### src/rtl/branch_flag_unit.sv
// Execute-stage branch resolver: holds Z/N/C flags, resolves jumps against them,
// and drives the PC load pulse plus the pipeline flush window.
module branch_flag_unit #(
    parameter int DATA_W       = 16,
    parameter int FLUSH_CYCLES = 2
) (
    input  logic              clk,
    input  logic              rst,
    input  logic [1:0]        jump_type,
    input  logic              direct_jump,
    input  logic [DATA_W-1:0] target_in,
    input  logic [3:0]        alu_operation,
    input  logic              flag_we,
    input  logic              alu_z,
    input  logic              alu_n,
    input  logic              alu_c,
    output logic              jump_occured,
    output logic              pc_load,
    output logic [DATA_W-1:0] pc_target,
    output logic              flush,
    output logic              zf,
    output logic              nf,
    output logic              cf
);

    typedef enum logic {
        IDLE,
        FLUSH
    } state_t;

    localparam logic [2:0] CNT_INIT = 3'(FLUSH_CYCLES - 1);
    localparam logic [3:0] OP_SETC  = 4'd11;
    localparam logic [3:0] OP_CLRC  = 4'd12;

    state_t            state;
    state_t            state_nx;
    logic [2:0]        cnt;
    logic [2:0]        cnt_nx;
    logic              taken;
    logic              jo_nx;
    logic              pl_nx;
    logic              fl_nx;
    logic [DATA_W-1:0] tgt_nx;
    logic              clr_z;
    logic              clr_n;
    logic              clr_c;
    logic              z_nx;
    logic              n_nx;
    logic              c_nx;

    // Resolution uses the flags as registered, before this cycle's update
    assign taken = direct_jump
                 | ((jump_type == 2'd1) & zf)
                 | ((jump_type == 2'd2) & nf)
                 | ((jump_type == 2'd3) & cf);

    always_comb begin
        state_nx = state;
        cnt_nx   = cnt;
        jo_nx    = 1'b0;
        pl_nx    = 1'b0;
        fl_nx    = flush;
        tgt_nx   = pc_target;
        clr_z    = 1'b0;
        clr_n    = 1'b0;
        clr_c    = 1'b0;
        unique case (state)
            IDLE: begin
                if (taken) begin
                    state_nx = FLUSH;
                    jo_nx    = 1'b1;
                    pl_nx    = 1'b1;
                    fl_nx    = 1'b1;
                    tgt_nx   = target_in;
                    cnt_nx   = CNT_INIT;
                    if (!direct_jump) begin
                        clr_z = (jump_type == 2'd1);
                        clr_n = (jump_type == 2'd2);
                        clr_c = (jump_type == 2'd3);
                    end
                end
            end
            FLUSH: begin
                // Requests here come from squashed instructions
                if (cnt == 3'd0) begin
                    fl_nx    = 1'b0;
                    state_nx = IDLE;
                end else begin
                    cnt_nx = cnt - 3'd1;
                end
            end
            default: state_nx = IDLE;
        endcase
    end

    always_comb begin
        z_nx = zf;
        n_nx = nf;
        c_nx = cf;
        if (clr_z)
            z_nx = 1'b0;
        else if (flag_we)
            z_nx = alu_z;
        if (clr_n)
            n_nx = 1'b0;
        else if (flag_we)
            n_nx = alu_n;
        if (clr_c)
            c_nx = 1'b0;
        else if (alu_operation == OP_SETC)
            c_nx = 1'b1;
        else if (alu_operation == OP_CLRC)
            c_nx = 1'b0;
        else if (flag_we)
            c_nx = alu_c;
    end

    always_ff @(posedge clk) begin
        if (rst) begin
            state        <= IDLE;
            cnt          <= 3'd0;
            jump_occured <= 1'b0;
            pc_load      <= 1'b0;
            pc_target    <= '0;
            flush        <= 1'b0;
            zf           <= 1'b0;
            nf           <= 1'b0;
            cf           <= 1'b0;
        end else begin
            state        <= state_nx;
            cnt          <= cnt_nx;
            jump_occured <= jo_nx;
            pc_load      <= pl_nx;
            pc_target    <= tgt_nx;
            flush        <= fl_nx;
            zf           <= z_nx;
            nf           <= n_nx;
            cf           <= c_nx;
        end
    end

endmodule

### config.mk
export PLATFORM = asap7
export DESIGN_NAME = branch_flag_unit
export DESIGN_NICKNAME = d
export VERILOG_FILES = /design/src/rtl/branch_flag_unit.sv
export SDC_FILE = /design/constraint.sdc
export NUM_CORES = 1
export LEC_CHECK = 0
export BUFFER_PORTS_ARGS = -buffer_cell BUFx4_ASAP7_75t_R
export CELL_PAD_IN_SITES_DETAIL_PLACEMENT = 0
export CELL_PAD_IN_SITES_GLOBAL_PLACEMENT = 2
export CORE_MARGIN = 1
export CORE_UTILIZATION = 33
export CORNER = TC
export CTS_CLUSTER_DIAMETER = 30
export DETAILED_ROUTE_END_ITERATION = 7
export MAX_ROUTING_LAYER = M5
export PLACE_DENSITY_LB_ADDON = 0.1
export SLEW_MARGIN = 20
export SYNTH_ARGS = -nofsm -noshare
export SYNTH_HDL_FRONTEND = slang
export SYNTH_SLANG_ARGS = --single-unit
### constraint.sdc
# times in ps, capacitances in fF
create_clock -name clk -period 530 [get_ports clk]
set_input_delay 26.5 -clock clk [delete_from_list [all_inputs] [get_ports clk]]
set_output_delay 26.5 -clock clk [all_outputs]
set_load 3 [all_outputs]
### asap7_excerpts/config.mk
# Some lines of asap7/config.mk
# The design's config.mk overrides what is set with ?=.
export DONT_USE_CELLS          = *x1p*_ASAP7* *xp*_ASAP7*
export DONT_USE_CELLS          += SDF* ICG*
export MIN_ROUTING_LAYER       ?= M2
export MIN_CLK_ROUTING_LAYER   ?= M4
export MAX_ROUTING_LAYER       ?= M7
### asap7_excerpts/tech.lef
# Some lines of asap7/lef/asap7_tech_1x_201209.lef
LAYER M1
  TYPE ROUTING ;
  DIRECTION VERTICAL ;
  PITCH 0.036 ;
  WIDTH 0.018 ;
END M1
LAYER M2
  TYPE ROUTING ;
  DIRECTION HORIZONTAL ;
  WIDTH 0.018 ;
  PITCH 0.045 0.036 ;
END M2
LAYER M3
  TYPE ROUTING ;
  DIRECTION VERTICAL ;
  PITCH 0.036 ;
  WIDTH 0.018 ;
END M3
LAYER M4
  TYPE ROUTING ;
  DIRECTION HORIZONTAL ;
  PITCH 0.048 ;
  WIDTH 0.024 ;
END M4
LAYER M5
  TYPE ROUTING ;
  DIRECTION VERTICAL ;
  PITCH 0.048 ;
  WIDTH 0.024 ;
END M5
LAYER M6
  TYPE ROUTING ;
  DIRECTION HORIZONTAL ;
  PITCH 0.064 ;
  WIDTH 0.032 ;
END M6
LAYER M7
  TYPE ROUTING ;
  DIRECTION VERTICAL ;
  PITCH 0.064 ;
  WIDTH 0.032 ;
  TYPE ROUTING ;
  DIRECTION VERTICAL ;
END M7
# Some lines of asap7/lef/asap7sc7p5t_28_R_1x_220121a.lef
SITE asap7sc7p5t
  CLASS CORE ;
  SIZE 0.054 BY 0.270 ;
END asap7sc7p5t
### asap7_excerpts/setRC.tcl
# Some lines of asap7/setRC.tcl
# kohm/um and fF/um, for estimates until the routed wires are extracted.
set_layer_rc -layer M2 -resistance 4.62311E-02 -capacitance 1.84542E-01
set_layer_rc -layer M3 -resistance 3.63251E-02 -capacitance 1.53955E-01
set_layer_rc -layer M4 -resistance 2.03083E-02 -capacitance 1.89434E-01
set_layer_rc -layer M5 -resistance 1.93005E-02 -capacitance 1.71593E-01
set_layer_rc -layer M6 -resistance 1.18619E-02 -capacitance 1.76146E-01
set_layer_rc -layer M7 -resistance 1.25311E-02 -capacitance 1.47030E-01
set_wire_rc -signal -resistance 3.23151E-02 -capacitance 1.73323E-01
set_wire_rc -clock -resistance 5.13971E-02 -capacitance 1.44549E-01
### asap7_excerpts/cells.lib
/* An excerpt, not the whole library; the values are those that the flow read. It holds, for a
   selection of cell families, the type with the most total area after synthesis (run 1). It also
   covers part of the worst setup path after layout (run 1). Some of that path's arcs have their
   delay table, with only the index points near the path's slews and loads. Of an arc's conditions,
   only those that set its delay on the path are kept. All files have the units and conditions of
   the first. Everything else is left out. */
/* asap7/lib/NLDM/asap7sc7p5t_AO_RVT_TT_nldm_211120.lib.gz */
library (asap7sc7p5t_AO_RVT_TT_nldm_211120) {
  delay_model : table_lookup;
  capacitive_load_unit (1,ff);
  leakage_power_unit : "1pW";
  time_unit : "1ps";
  voltage_unit : "1V";
  input_threshold_pct_fall : 50;
  input_threshold_pct_rise : 50;
  nom_temperature : 25;
  nom_voltage : 0.7;
  output_threshold_pct_fall : 50;
  output_threshold_pct_rise : 50;
  slew_lower_threshold_pct_fall : 10;
  slew_lower_threshold_pct_rise : 10;
  slew_upper_threshold_pct_fall : 90;
  slew_upper_threshold_pct_rise : 90;
  operating_conditions (PVT_0P7V_25C) {
    process : 1;
    temperature : 25;
    voltage : 0.7;
  }
  lu_table_template (delay_template_7x7_x1) {
    variable_1 : input_net_transition;
    variable_2 : total_output_net_capacitance;
  }
  cell (AO211x2_ASAP7_75t_R) {
    area : 0.23328;
    pin (Y) {
      direction : output;
      function : "(A1 * A2) + (B) + (C)";
      timing () {
        related_pin : "C";
        timing_sense : positive_unate;
        timing_type : combinational;
        when : "(A1 * !A2 * !B)";
        cell_rise (delay_template_7x7_x1) {
          index_1 ("20, 40, 80");
          index_2 ("11.52, 23.04");
          values ( \
            "47.943, 70.8731", \
            "54.2034, 77.1331", \
            "63.5312, 86.5708" \
          );
        }
      }
    }
    pin (A1) {
      direction : input;
      capacitance : 0.904652;
    }
    pin (A2) {
      direction : input;
      capacitance : 0.85239;
    }
    pin (B) {
      direction : input;
      capacitance : 0.820134;
    }
    pin (C) {
      direction : input;
      capacitance : 0.859869;
    }
  }
  cell (AOI221x1_ASAP7_75t_R) {
    area : 0.20412;
    leakage_power () {
      value : 109.734;
    }
    pin (Y) {
      direction : output;
      function : "(!A1 * !B1 * !C) + (!A1 * !B2 * !C) + (!A2 * !B1 * !C) + (!A2 * !B2 * !C)";
    }
    pin (A1) {
      direction : input;
      capacitance : 0.882277;
    }
    pin (A2) {
      direction : input;
      capacitance : 0.835462;
    }
    pin (B1) {
      direction : input;
      capacitance : 0.88196;
    }
    pin (B2) {
      direction : input;
      capacitance : 0.841105;
    }
    pin (C) {
      direction : input;
      capacitance : 0.869254;
    }
  }
}
/* asap7/lib/NLDM/asap7sc7p5t_INVBUF_RVT_TT_nldm_220122.lib.gz */
library (asap7sc7p5t_INVBUF_RVT_TT_nldm_211120) {
  cell (INVx1_ASAP7_75t_R) {
    area : 0.04374;
    leakage_power () {
      value : 51.1588;
    }
    pin (Y) {
      direction : output;
      function : "!A";
    }
    pin (A) {
      direction : input;
      capacitance : 0.619928;
    }
  }
}
/* asap7/lib/NLDM/asap7sc7p5t_OA_RVT_TT_nldm_211120.lib.gz */
library (asap7sc7p5t_OA_RVT_TT_nldm_211120) {
  lu_table_template (delay_template_7x7_x1) {
    variable_1 : input_net_transition;
    variable_2 : total_output_net_capacitance;
  }
  cell (OA211x2_ASAP7_75t_R) {
    area : 0.11664;
    pin (Y) {
      direction : output;
      function : "(A1 * B * C) + (A2 * B * C)";
      timing () {
        related_pin : "A2";
        timing_sense : positive_unate;
        timing_type : combinational;
        cell_rise (delay_template_7x7_x1) {
          index_1 ("10, 20, 40");
          index_2 ("1.44, 2.88");
          values ( \
            "26.9436, 31.0814", \
            "29.9906, 34.1595", \
            "35.6082, 39.7212" \
          );
        }
      }
    }
    pin (A1) {
      direction : input;
      capacitance : 0.488092;
    }
    pin (A2) {
      direction : input;
      capacitance : 0.516908;
    }
    pin (B) {
      direction : input;
      capacitance : 0.393812;
    }
    pin (C) {
      direction : input;
      capacitance : 0.404454;
    }
  }
}
/* asap7/lib/NLDM/asap7sc7p5t_SEQ_RVT_TT_nldm_220123.lib */
library (asap7sc7p5t_SEQ_RVT_TT_nldm_220123) {
  lu_table_template (delay_template_7x7) {
    variable_1 : input_net_transition;
    variable_2 : total_output_net_capacitance;
  }
  cell (DFFHQNx1_ASAP7_75t_R) {
    area : 0.2916;
    leakage_power () {
      value : 229.737;
    }
    pin (QN) {
      direction : output;
      function : "IQN";
      timing () {
        related_pin : "CLK";
        timing_sense : non_unate;
        timing_type : rising_edge;
        cell_fall (delay_template_7x7) {
          index_1 ("20, 40, 80");
          index_2 ("5.76, 11.52, 23.04");
          values ( \
            "76.3841, 97.0178, 135.181", \
            "82.014, 102.663, 140.816", \
            "89.7627, 110.403, 148.556" \
          );
        }
      }
    }
    pin (CLK) {
      direction : input;
      capacitance : 0.474736;
    }
    pin (D) {
      direction : input;
      capacitance : 0.558822;
    }
    ff (IQN,IQNN) {
      clocked_on : "CLK";
      next_state : "!D";
    }
  }
}
/* asap7/lib/NLDM/asap7sc7p5t_SIMPLE_RVT_TT_nldm_211120.lib.gz */
library (asap7sc7p5t_SIMPLE_RVT_TT_nldm_211120) {
  lu_table_template (delay_template_7x7_x1) {
    variable_1 : input_net_transition;
    variable_2 : total_output_net_capacitance;
  }
  cell (AND2x2_ASAP7_75t_R) {
    area : 0.08748;
    leakage_power () {
      value : 149.786;
    }
    pin (Y) {
      direction : output;
      function : "(A * B)";
    }
    pin (A) {
      direction : input;
      capacitance : 0.483326;
    }
    pin (B) {
      direction : input;
      capacitance : 0.526322;
    }
  }
  cell (NAND2x2_ASAP7_75t_R) {
    area : 0.1458;
    pin (Y) {
      direction : output;
      function : "(!A) + (!B)";
      timing () {
        related_pin : "A";
        timing_sense : negative_unate;
        timing_type : combinational;
        cell_rise (delay_template_7x7_x1) {
          index_1 ("40, 80");
          index_2 ("1.44, 2.88, 5.76");
          values ( \
            "21.1904, 25.2834, 32.0861", \
            "28.903, 34.6813, 43.8463" \
          );
        }
      }
    }
    pin (A) {
      direction : input;
      capacitance : 1.92205;
    }
    pin (B) {
      direction : input;
      capacitance : 2.03952;
    }
  }
  cell (NOR2x1_ASAP7_75t_R) {
    area : 0.08748;
    leakage_power () {
      value : 82.0628;
    }
    pin (Y) {
      direction : output;
      function : "(!A * !B)";
    }
    pin (A) {
      direction : input;
      capacitance : 1.00136;
    }
    pin (B) {
      direction : input;
      capacitance : 1.01718;
    }
  }
  cell (OR2x4_ASAP7_75t_R) {
    area : 0.11664;
    pin (Y) {
      direction : output;
      function : "(A) + (B)";
      timing () {
        related_pin : "B";
        timing_sense : positive_unate;
        timing_type : combinational;
        cell_rise (delay_template_7x7_x1) {
          index_1 ("20, 40, 80, 160");
          index_2 ("2.88, 5.76");
          values ( \
            "29.5405, 33.3736", \
            "36.2007, 39.9833", \
            "46.3745, 50.3818", \
            "60.3048, 64.5466" \
          );
        }
      }
    }
    pin (A) {
      direction : input;
      capacitance : 0.505422;
    }
    pin (B) {
      direction : input;
      capacitance : 0.519953;
    }
  }
}
## The excerpt's cells in the synthesized netlist (run 1)

Cells by type:

| library cell | number | area of all instances (um^2) |
|---|---|---|
| DFFHQNx1 | 25 | 7.290 |
| AOI221x1 | 17 | 3.470 |
| INVx1 | 45 | 1.968 |
| AND2x2 | 19 | 1.662 |
| NOR2x1 | 4 | 0.350 |
| OA211x2 | 3 | 0.350 |
| NAND2x2 | 2 | 0.292 |
| AO211x2 | 1 | 0.233 |
| OR2x4 | 1 | 0.117 |
| other types (17) | 31 | 3.339 |
| all cells | 148 | 19.071 |

## Cell delays on the worst setup path of the routed design (run 1)

With extracted wires. A load is pins plus wire; the timer also models wire resistance, so a delay can differ from the table's value at that load.

| start of the path | value |
|---|---|
| kind | register to register |
| clock arrival at the launching flip-flop | 50.9 ps |

Arc by arc:

| library cell | pins | edge in and out | wire delay to the input (ps) | input slew (ps) | fanout | load capacitance (fF) | arc delay (ps) |
|---|---|---|---|---|---|---|---|
| DFFHQNx1 | CLK to QN | rise to fall | 0.0 | 45.1 | 8 | 8.23 | 91.5 |
| NAND2x2 | A to Y | fall to rise | 0.8 | 72.2 | 1 | 0.91 | 25.4 |
| AO211x2 | C to Y | rise to rise | 0.1 | 24.7 | 17 | 12.43 | 50.6 |
| OR2x4 | B to Y | rise to rise | 0.5 | 62.5 | 2 | 1.20 | 39.6 |
| OA211x2 | A2 to Y | rise to rise | 0.1 | 11.9 | 1 | 0.66 | 25.3 |

| at the end point | value |
|---|---|
| data arrival time | 284.8 ps |
| required time | 568.0 ps |
| path slack | 283.2 ps |

==> results.cfg, run 1 <==
[logic_synthesis]
ys_warn_count = 1
synthArstFlopShare = 0
synth.avg_cell_area_um2 = 0.1289
synthFlopType = DFFHQNx1
synth_nets = 177
synth-seq-cells = 25
netlist_instances = 148
ys_types = 26
netlist_area_um2 = 19.07
yosysSeqAreaShare = 0.3823

[drt]
post_drt_wl_per_cell_um = 1.490
viasPerCell = 5.514
drt_pass1_iterations = 2
via_count = 1384
drt-initial-drc-count = 22
ant_nets = 0
wl_um = 374
drc = 0

[floorplan]
initial_utilization = 0.3460
die_area_um2 = 92.18
die_y_um = 9.601
design.core.area_um2 = 55.11
num_io_pins = 51
die_width_um = 9.601
row_count = 27

[placement]
port_buffers = 50
hpwl_um = 281.6
dp_cells = 244
place_area_um2 = 24.93
preCtsSetupSlack_ps = 288.0
place_congestion = 0.5237

[cells_and_area]
layout.nets = 227
multi_input_area_um2 = 8.923
fillers = 289
seqCellArea_um2 = 7.290
mostFrequentLayoutCell = BUFx4
drive_gt1_frac = 0.4569
mostFrequentLayoutCells = BUFx4, INVx1, DFFHQNx1, AND2x2, AOI221x1
fin_area_um2 = 25.57
layout.cells.non_filler = 251
area_delta_synth_final_pct = 34.10
diodes = 0

[clocking]
cts_setup_buffers = 0
path_clk_slew_ps = 45
cts_buffer_depth = 2
root_buffer = BUFx2
cts-htree-levels = 1
clock-sinks = 25
cts_buffers = 3
cts_tree = done
clk_latency_ps = 51

[worst_setup_path]
arrival_ps = 285
slowest_stage = DFFHQNx1
cpPeakStageDelay_ps = 91
path_cells = NAND2x2, AO211x2, OR2x4, OA211x2
crit_path_end_kind = register
r2r_slack_ps = 283
path_buf_inv = 0
cp_max_fo = 17
setup.worst_path.class = register to register
required_ps = 568
cp_top_family = flip-flops
startpoint_type = register

[timing]
rsz0062_at_grt = false
drv_slew = 0
relSlewSlack = 0.7032
layout_min_cycle_time_ps = 246.8
max_freq_mhz = 4052
fin_ws_ps = 283.2
fin_worst_skew_ps = 6.526
finalCritPeriodShare = 0.4656
hold_viol_final = 0
setup_tns_ps = 0
worst_slew_pin_slew_ps = 94.99
setup_viol = 0

[pwr]
p_int_w = 0.00009917
sequentialPowerShare = 0.470
pwr-share-comb = 0.312
powerDensity_nw_per_um2 = 5511
p_leak_nw = 20.76
swShare = 0.2962
clockPowerShare = 0.218
p_sw_w = 0.00004174
peakVddDrop_uv = 1308

[grt]
gr-total-overflow = 0
grt_pass1_vias = 1342
grtUsageTotal = 0.06713
grt_max_degree = 21
grt_pass1_wl_um = 603

[outcome]
status = completed

[min_path]
hp-class = primary input to register

[job]
cap_violations = 0
==> metrics by stage <==
step	hold slack [ps]	utilization	power (W)
floorplan	37.31	-	0.00009782
global placement	64.43	0.4524	0.0001125
detailed placement	64.34	0.4524	0.0001127
CTS	0.4204	0.4601	0.0001418
global route	0.2595	0.4640	0.0001453
finish	2.040	0.4640	0.0001409
==> state kept, by name, summed over array words and instances (netlist names) <==
signal and cells:
cnt 3, nf 1, zf 1, pc_target 16, pc_load 1, flush 1, cf 1, state 1
==> cell usage after synthesis (2+ instances only) <==
library cell	count	share of area
BUFx3	3	0.014
AND4x1	2	0.011
NAND2x2	2	0.015
AND3x1	3	0.014
DFFHQNx1	25	0.38
AOI21x1	3	0.018
AOI221x1	17	0.18
NOR2x1	4	0.018
AND2x2	19	0.087
OA21x2	3	0.016
OA211x2	3	0.018
BUFx2	2	0.0076
INVx1	45	0.10
AO21x1	4	0.018
BUFx6f	2	0.015
==> power groups by stage <==
stage / registers [W] / logic, W / clock network, W
floorplan: 0.0000677 / 0.0000301 / 0
CTS: 0.0000663 / 0.0000441 / 0.0000313
global placement: 0.0000688 / 0.0000437 / 0
global route: 0.0000667 / 0.0000460 / 0.0000326
detailed placement: 0.0000688 / 0.0000439 / 0
finish: 0.0000663 / 0.0000439 / 0.0000307
==> cells by family after synthesis <==
logic type      after synthesis  synth area share
simple gates                 35            0.1751
flops                        25            0.3823
buf+inv                      54            0.1498
compound gates               34            0.2928
==> timing repair <==
item / in CTS / in global routing
hold endpoints to repair: 0 / 3
gates resized for setup: 0 / 0
hold buffers: 0 / 3
==> per-layer routing <==
metal  global-route usage  vias to the layer above  wire, µm
M6                      -                        0         0
M1                      -                      576         -
M2                 0.1103                      700       148
M4                0.01870                       31        28
M5                0.02096                        0        25
M7                      -                        -         0
M3                 0.1014                       77       171
==> final cells by class <==
class,instances,area share
clock buffers,4,0.01653
inverters,46,0.07982
multi-input cells,69,0.3489
flip-flops and latches,25,0.2851
well taps,54,0.06157
repair buffers,53,0.2081
==> worst min-delay path, stage by stage <==
cell      delay, ps
BUFx4            22
INVx1             9
AOI221x1         15
==> worst paths after layout <==
path / from / to / depth (start not counted)
worst max-delay path: state / zf / 4
worst min-delay path: target_in[1] / pc_target[1] / 3
worst max register to register: state / zf / 4
worst min register to register: cnt[2] / state / 1
Note: power is estimated with default switching activity, not from simulation.
==> run 2, diff against run 1 <==
ABC_AREA = 1   (was default)
CORE_UTILIZATION = 31   (was 33)
clock period = 250 ps   (was 530 ps; I/O delays follow)
==> results.cfg, run 2 <==
[outcome]
status = completed

[min_path]
hp-class = primary input to register
worstHoldPathCells = 4

[worst_setup_path]
cpPeakStageDelay_ps = 74
arrival_ps = 261
startpoint_type = register
setup.worst_path.class = register to register
path_cells = INVx2, NAND3x1, NAND2x1, OAI21x1, NAND2x2, OAI21x1
r2r_cells = 6
cp_max_fo = 17
r2r_slack_ps = 24
required_ps = 285
slowest_stage = DFFHQNx1
crit_path_end_kind = register
worst_path_most_repeated_cell = OAI21x1

[placement]
hpwl_um = 283.1
place_area_um2 = 24.29
place_congestion = 0.5059
preCtsSetupSlack_ps = 30.53
port_buffers = 50

[grt]
grt_max_degree = 19
grt_pass1_wl_um = 607
grt_pass1_vias = 1437
gr-total-overflow = 0
grtUsageTotal = 0.06239

[pwr]
p_int_w = 0.0002061
peakVddDrop_uv = 2464
clockPowerShare = 0.217
swShare = 0.3073
p_leak_nw = 23.35
sequentialPowerShare = 0.477
p_sw_w = 0.00009144
powerDensity_nw_per_um2 = 11090
total_power_w = 0.0002976
pwr-share-comb = 0.306

[timing]
fin_worst_skew_ps = 4.453
max_freq_mhz = 4418
setup_viol = 0
setup_tns_ps = 0
rsz0062_at_grt = false
timing.hold.ws_ps = 2.090
fin_ws_ps = 23.68
drv_slew = 0
layout_min_cycle_time_ps = 226.3
finalCritPeriodShare = 0.9053
hold_viol_final = 0
relSlewSlack = 0.6853
worst_slew_pin_slew_ps = 100.7

[clocking]
cts-htree-levels = 1
path_clk_slew_ps = 43
cts_tree = done
cts_buffers = 3
cts_buffer_depth = 2
cts_resized = 0
cts_setup_buffers = 0
root_buffer = BUFx2
cts.hold.buffers_added = 24
clock-sinks = 25
clk_latency_ps = 49

[logic_synthesis]
ys_types = 20
synth_top_area_frac = 0.3956
synth_common_cells = INVx1, DFFHQNx1, NAND2x1, OAI21x1, NOR2x1
synth_nets = 172
ys_warn_count = 1
synthXorXnorAreaFrac = 0
netlist_instances = 143
synth_comb_area_leader = simple AND/OR/NAND/NOR gates
yosysMostFrequentCell = INVx1
synth.avg_cell_area_um2 = 0.1289
netlist_area_um2 = 18.43
yosys.area.top_type = DFFHQNx1
yosysSeqAreaShare = 0.3956
synth_area_leaders = DFFHQNx1, OAI21x1, NAND2x1
synth-seq-cells = 25
synthArstFlopShare = 0
yosys.area_share.simple = 0.2508
synthFlopType = DFFHQNx1
synthAdderAreaFrac = 0
synth_compound_area_frac = 0.2136

[drt]
wl_um = 344
drc = 0
post_drt_wl_per_cell_um = 1.242
ant_nets = 0
drt-initial-drc-count = 17
drt_pass1_iterations = 2
via_count = 1329
viasPerCell = 4.798

[cells_and_area]
seqCellArea_um2 = 7.290
regMostFlops = pc_target
mostFrequentLayoutCell = BUFx4
largest_reg_flops = 16
diodes = 0
mostFrequentLayoutCells = BUFx4, BUFx2, INVx1, DFFHQNx1
multi_input_area_um2 = 8.558
layout.nets = 251
reg_top3 = pc_target: 16 flops, cnt: 3 flops
fin_area_um2 = 26.83
drive_gt1_frac = 0.4253
area_delta_synth_final_pct = 45.57
fillers = 304

[floorplan]
die_y_um = 9.710
die_width_um = 9.710
row_count = 28
initial_utilization = 0.3179
design.core.area_um2 = 57.97
num_io_pins = 51
die_area_um2 = 94.28

[job]
cap_violations = 0
## run 2: cell type report
type	count	area share
inverters	31	0.05489
flip-flops and latches	25	0.2717
well taps	56	0.06087
clock buffers	4	0.01576
multi-input cells	80	0.3190
repair buffers	81	0.2777
## run 2: worst paths after layout
kind / startpoint / endpoint
worst min-delay path: target_in[9] / pc_target[9]
worst max-delay path: zf / pc_target[7]
worst max register to register: zf / pc_target[7]
worst min register to register: pc_target[0] / pc_target[0]
## run 2: power groups by stage
stage / Clock [W] / Sequential (W) / Combinational [W]
final: 0.0000646 / 0.000142 / 0.0000911
after global routing: 0.0000696 / 0.000143 / 0.0000959
after CTS: 0.0000668 / 0.000142 / 0.0000912
after global placement: 0 / 0.000147 / 0.0000840
after floorplan: 0 / 0.000145 / 0.0000578
after detailed placement: 0 / 0.000147 / 0.0000848
## run 2: critical path: cells and delay by family, from the launching register on
| kind | cells | cell delay, ps |
|---|---|---|
| AOI/OAI and AO/OA | 2 | 45 |
| DFF | 1 | 74 |
| buffers and inverters | 1 | 15 |
| and+or+nand+nor | 3 | 71 |
## run 2: kinds of logic after synthesis
| logic type | count (synthesis) |
|---|---|
| simple gates | 45 |
| flops | 25 |
| compound gates | 35 |
| buf+inv | 38 |
## run 2: routing by layer
| metal | routed length [µm] | GRT usage | part of all wire | vias up |
|---|---|---|---|---|
| M1 | - | - | - | 592 |
| M2 | 151 | 0.1061 | 0.44 | 653 |
| M6 | 0 | - | 0 | 0 |
| M5 | 18 | 0.02111 | 0.052 | 0 |
| M4 | 11 | 0.01097 | 0.032 | 27 |
| M3 | 162 | 0.09515 | 0.47 | 57 |
| M7 | 0 | - | 0 | - |
## run 2: stage by stage
step / util / std cells
floorplan: - / 143
global placement: 0.4190 / 244
detailed placement: 0.4190 / 244
CTS: 0.4565 / 272
global route: 0.4628 / 277
finish: 0.4628 / 277
==> run 3, diff against run 2 <==
CORE_MARGIN = default   (was 1)
clock period = 210 ps   (was 250 ps; I/O delays follow)
==> results.cfg, run 3 (synthesis gave the netlist of run 2 again) <==
[outcome]
status = completed

[timing]
hold_viol_final = 0
drv_slew = 0
fin_worst_skew_ps = 4.838
finalCritPeriodShare = 0.9965
setup_viol = 0
max_freq_mhz = 4779
relSlewSlack = 0.8459
layout_min_cycle_time_ps = 209.3
fin_ws_ps = 0.7441
worst_slew_pin_slew_ps = 49.31
rsz0062_at_grt = true
timing.hold.ws_ps = 0.8154

[worst_setup_path]
r2r_end = pc_target[0]
cp_max_fo = 6
reg2reg_from = cf
setup.worst_path.class = register to register
worst_path_most_repeated_cell = OAI21x1
cp_top_family = flip-flops
path_depth = 8
startpoint_type = register
r2r_cells = 8
r2r_slack_ps = 0.7
cpPeakStageDelay_ps = 62
arrival_ps = 247
path_cells = BUFx3, INVx3, NAND3x1, NAND2x1, OAI21x1, NAND2x2, BUFx6f, OAI21x1
endpoint = pc_target[0]
startpoint = cf
path_buf_inv = 3
slowest_stage = DFFHQNx1
required_ps = 248
crit_path_end_kind = register

[placement]
preCtsSetupSlack_ps = -1.003
place_area_um2 = 24.61
port_buffers = 50
place_congestion = 0.5056
hpwl_um = 269.6

[clocking]
clock-sinks = 25
cts_tree = done
root_buffer = BUFx2
clk_latency_ps = 51
cts_buffer_depth = 2
path_clk_slew_ps = 45
cts-htree-levels = 1
cts_buffers = 3

[drt]
viasPerCell = 4.741
drc = 0
wl_um = 348
drt_pass1_iterations = 2
post_drt_wl_per_cell_um = 1.156
ant_nets = 0
via_count = 1427
drt-initial-drc-count = 7

[cells_and_area]
fin_area_um2 = 29.19
mostFrequentLayoutCell = BUFx4
reg_top3 = pc_target: 16 flops, cnt: 3 flops
drive_gt1_frac = 0.4857
regMostFlops = pc_target
mostFrequentLayoutCells = BUFx4, BUFx2, INVx1, DFFHQNx1
diodes = 0
post-route-util = 0.5035
area_delta_synth_final_pct = 58.39
layout.nets = 275
largest_reg_flops = 16

[pwr]
peakVddDrop_uv = 3410
p_leak_nw = 26.65
powerDensity_nw_per_um2 = 13670
total_power_w = 0.0003991

[floorplan]
die_area_um2 = 94.28
row_count = 28
num_io_pins = 51
initial_utilization = 0.3179
die_width_um = 9.710
design.core.area_um2 = 57.97
die_y_um = 9.710

[job]
cap_violations = 0

[min_path]
hp-class = primary input to register

[grt]
grtUsageTotal = 0.06341
gr-total-overflow = 0
grt_max_degree = 16
grt_pass1_wl_um = 620
grt_pass1_vias = 1498
## run 3: cell types whose count changed in the layout (fill, tap and decap cells not counted)
cell | previous run | this run
INVx3 | 1 | 2
BUFx24 | 0 | 1
BUFx6f | 1 | 4
BUFx10 | 1 | 0
BUFx3 | 1 | 10
BUFx2 | 32 | 44
INVx1 | 26 | 25
## run 3: area by class of cell
| type | instances | area [µm²] |
|---|---|---|
| clock buffers | 4 | 0.6561 |
| fillers | 335 | 28.78 |
| inverters | 31 | 1.502 |
| multi-input cells | 80 | 8.558 |
| flip-flops and latches | 25 | 7.290 |
| well taps | 56 | 1.633 |
| repair buffers | 105 | 9.550 |
## run 3: what timing repair did
| action | 4_1_cts | 5_1_grt |
|---|---|---|
| gates cloned | 2 | 0 |
| hold endpoints to repair | 23 | 0 |
| pin swaps | 8 | 7 |
| hold buffers | 41 | 0 |
| setup buffers | 6 | 1 |
| setup endpoints to repair | 17 | 20 |
| gates resized for setup | 4 | 2 |
## run 3: per-stage QoR
stage / cells / setup TNS, ps
after global placement: 247 / 0
after global routing: 301 / -109.4
after detailed placement: 247 / -1.313
after CTS: 300 / -15.12
final: 301 / 0
after floorplan: 143 / -93.97
## run 3: worst min-delay path by stage
stage          endpoint  cells past startpoint             start
3_3_place_gp      state                      2               rst
5_1_grt              cf                      5  alu_operation[2]
2_1_floorplan     state                      1               rst
4_1_cts              cf                      5               rst
6_report             cf                      5  alu_operation[2]
3_5_place_dp      state                      2               rst
## run 3: tightest hold or removal path, cell delays in order
cell and delay [ps]:
BUFx4 20, OR3x1 17, AOI21x1 9, NAND2x1 10, AOI21x1 8
## run 3: per-layer routing
metal / vias up / GRT usage / wire length (µm) / part of all wire
M7: - / - / 0 / 0
M3: 57 / 0.09515 / 164 / 0.47
M6: 0 / - / 0 / 0
M5: 0 / 0.02726 / 24 / 0.069
M4: 28 / 0.009279 / 11 / 0.032
M1: 640 / - / - / -
M2: 702 / 0.1062 / 147 / 0.42
## run 3: where the power goes
group / leakage [nW] / internal [W] / switching (W)
Sequential: 5.63 / 0.000158 / 0.0000104
Clock: 0.921 / 0.0000619 / 0.0000459
Combinational: 20.1 / 0.0000641 / 0.0000592
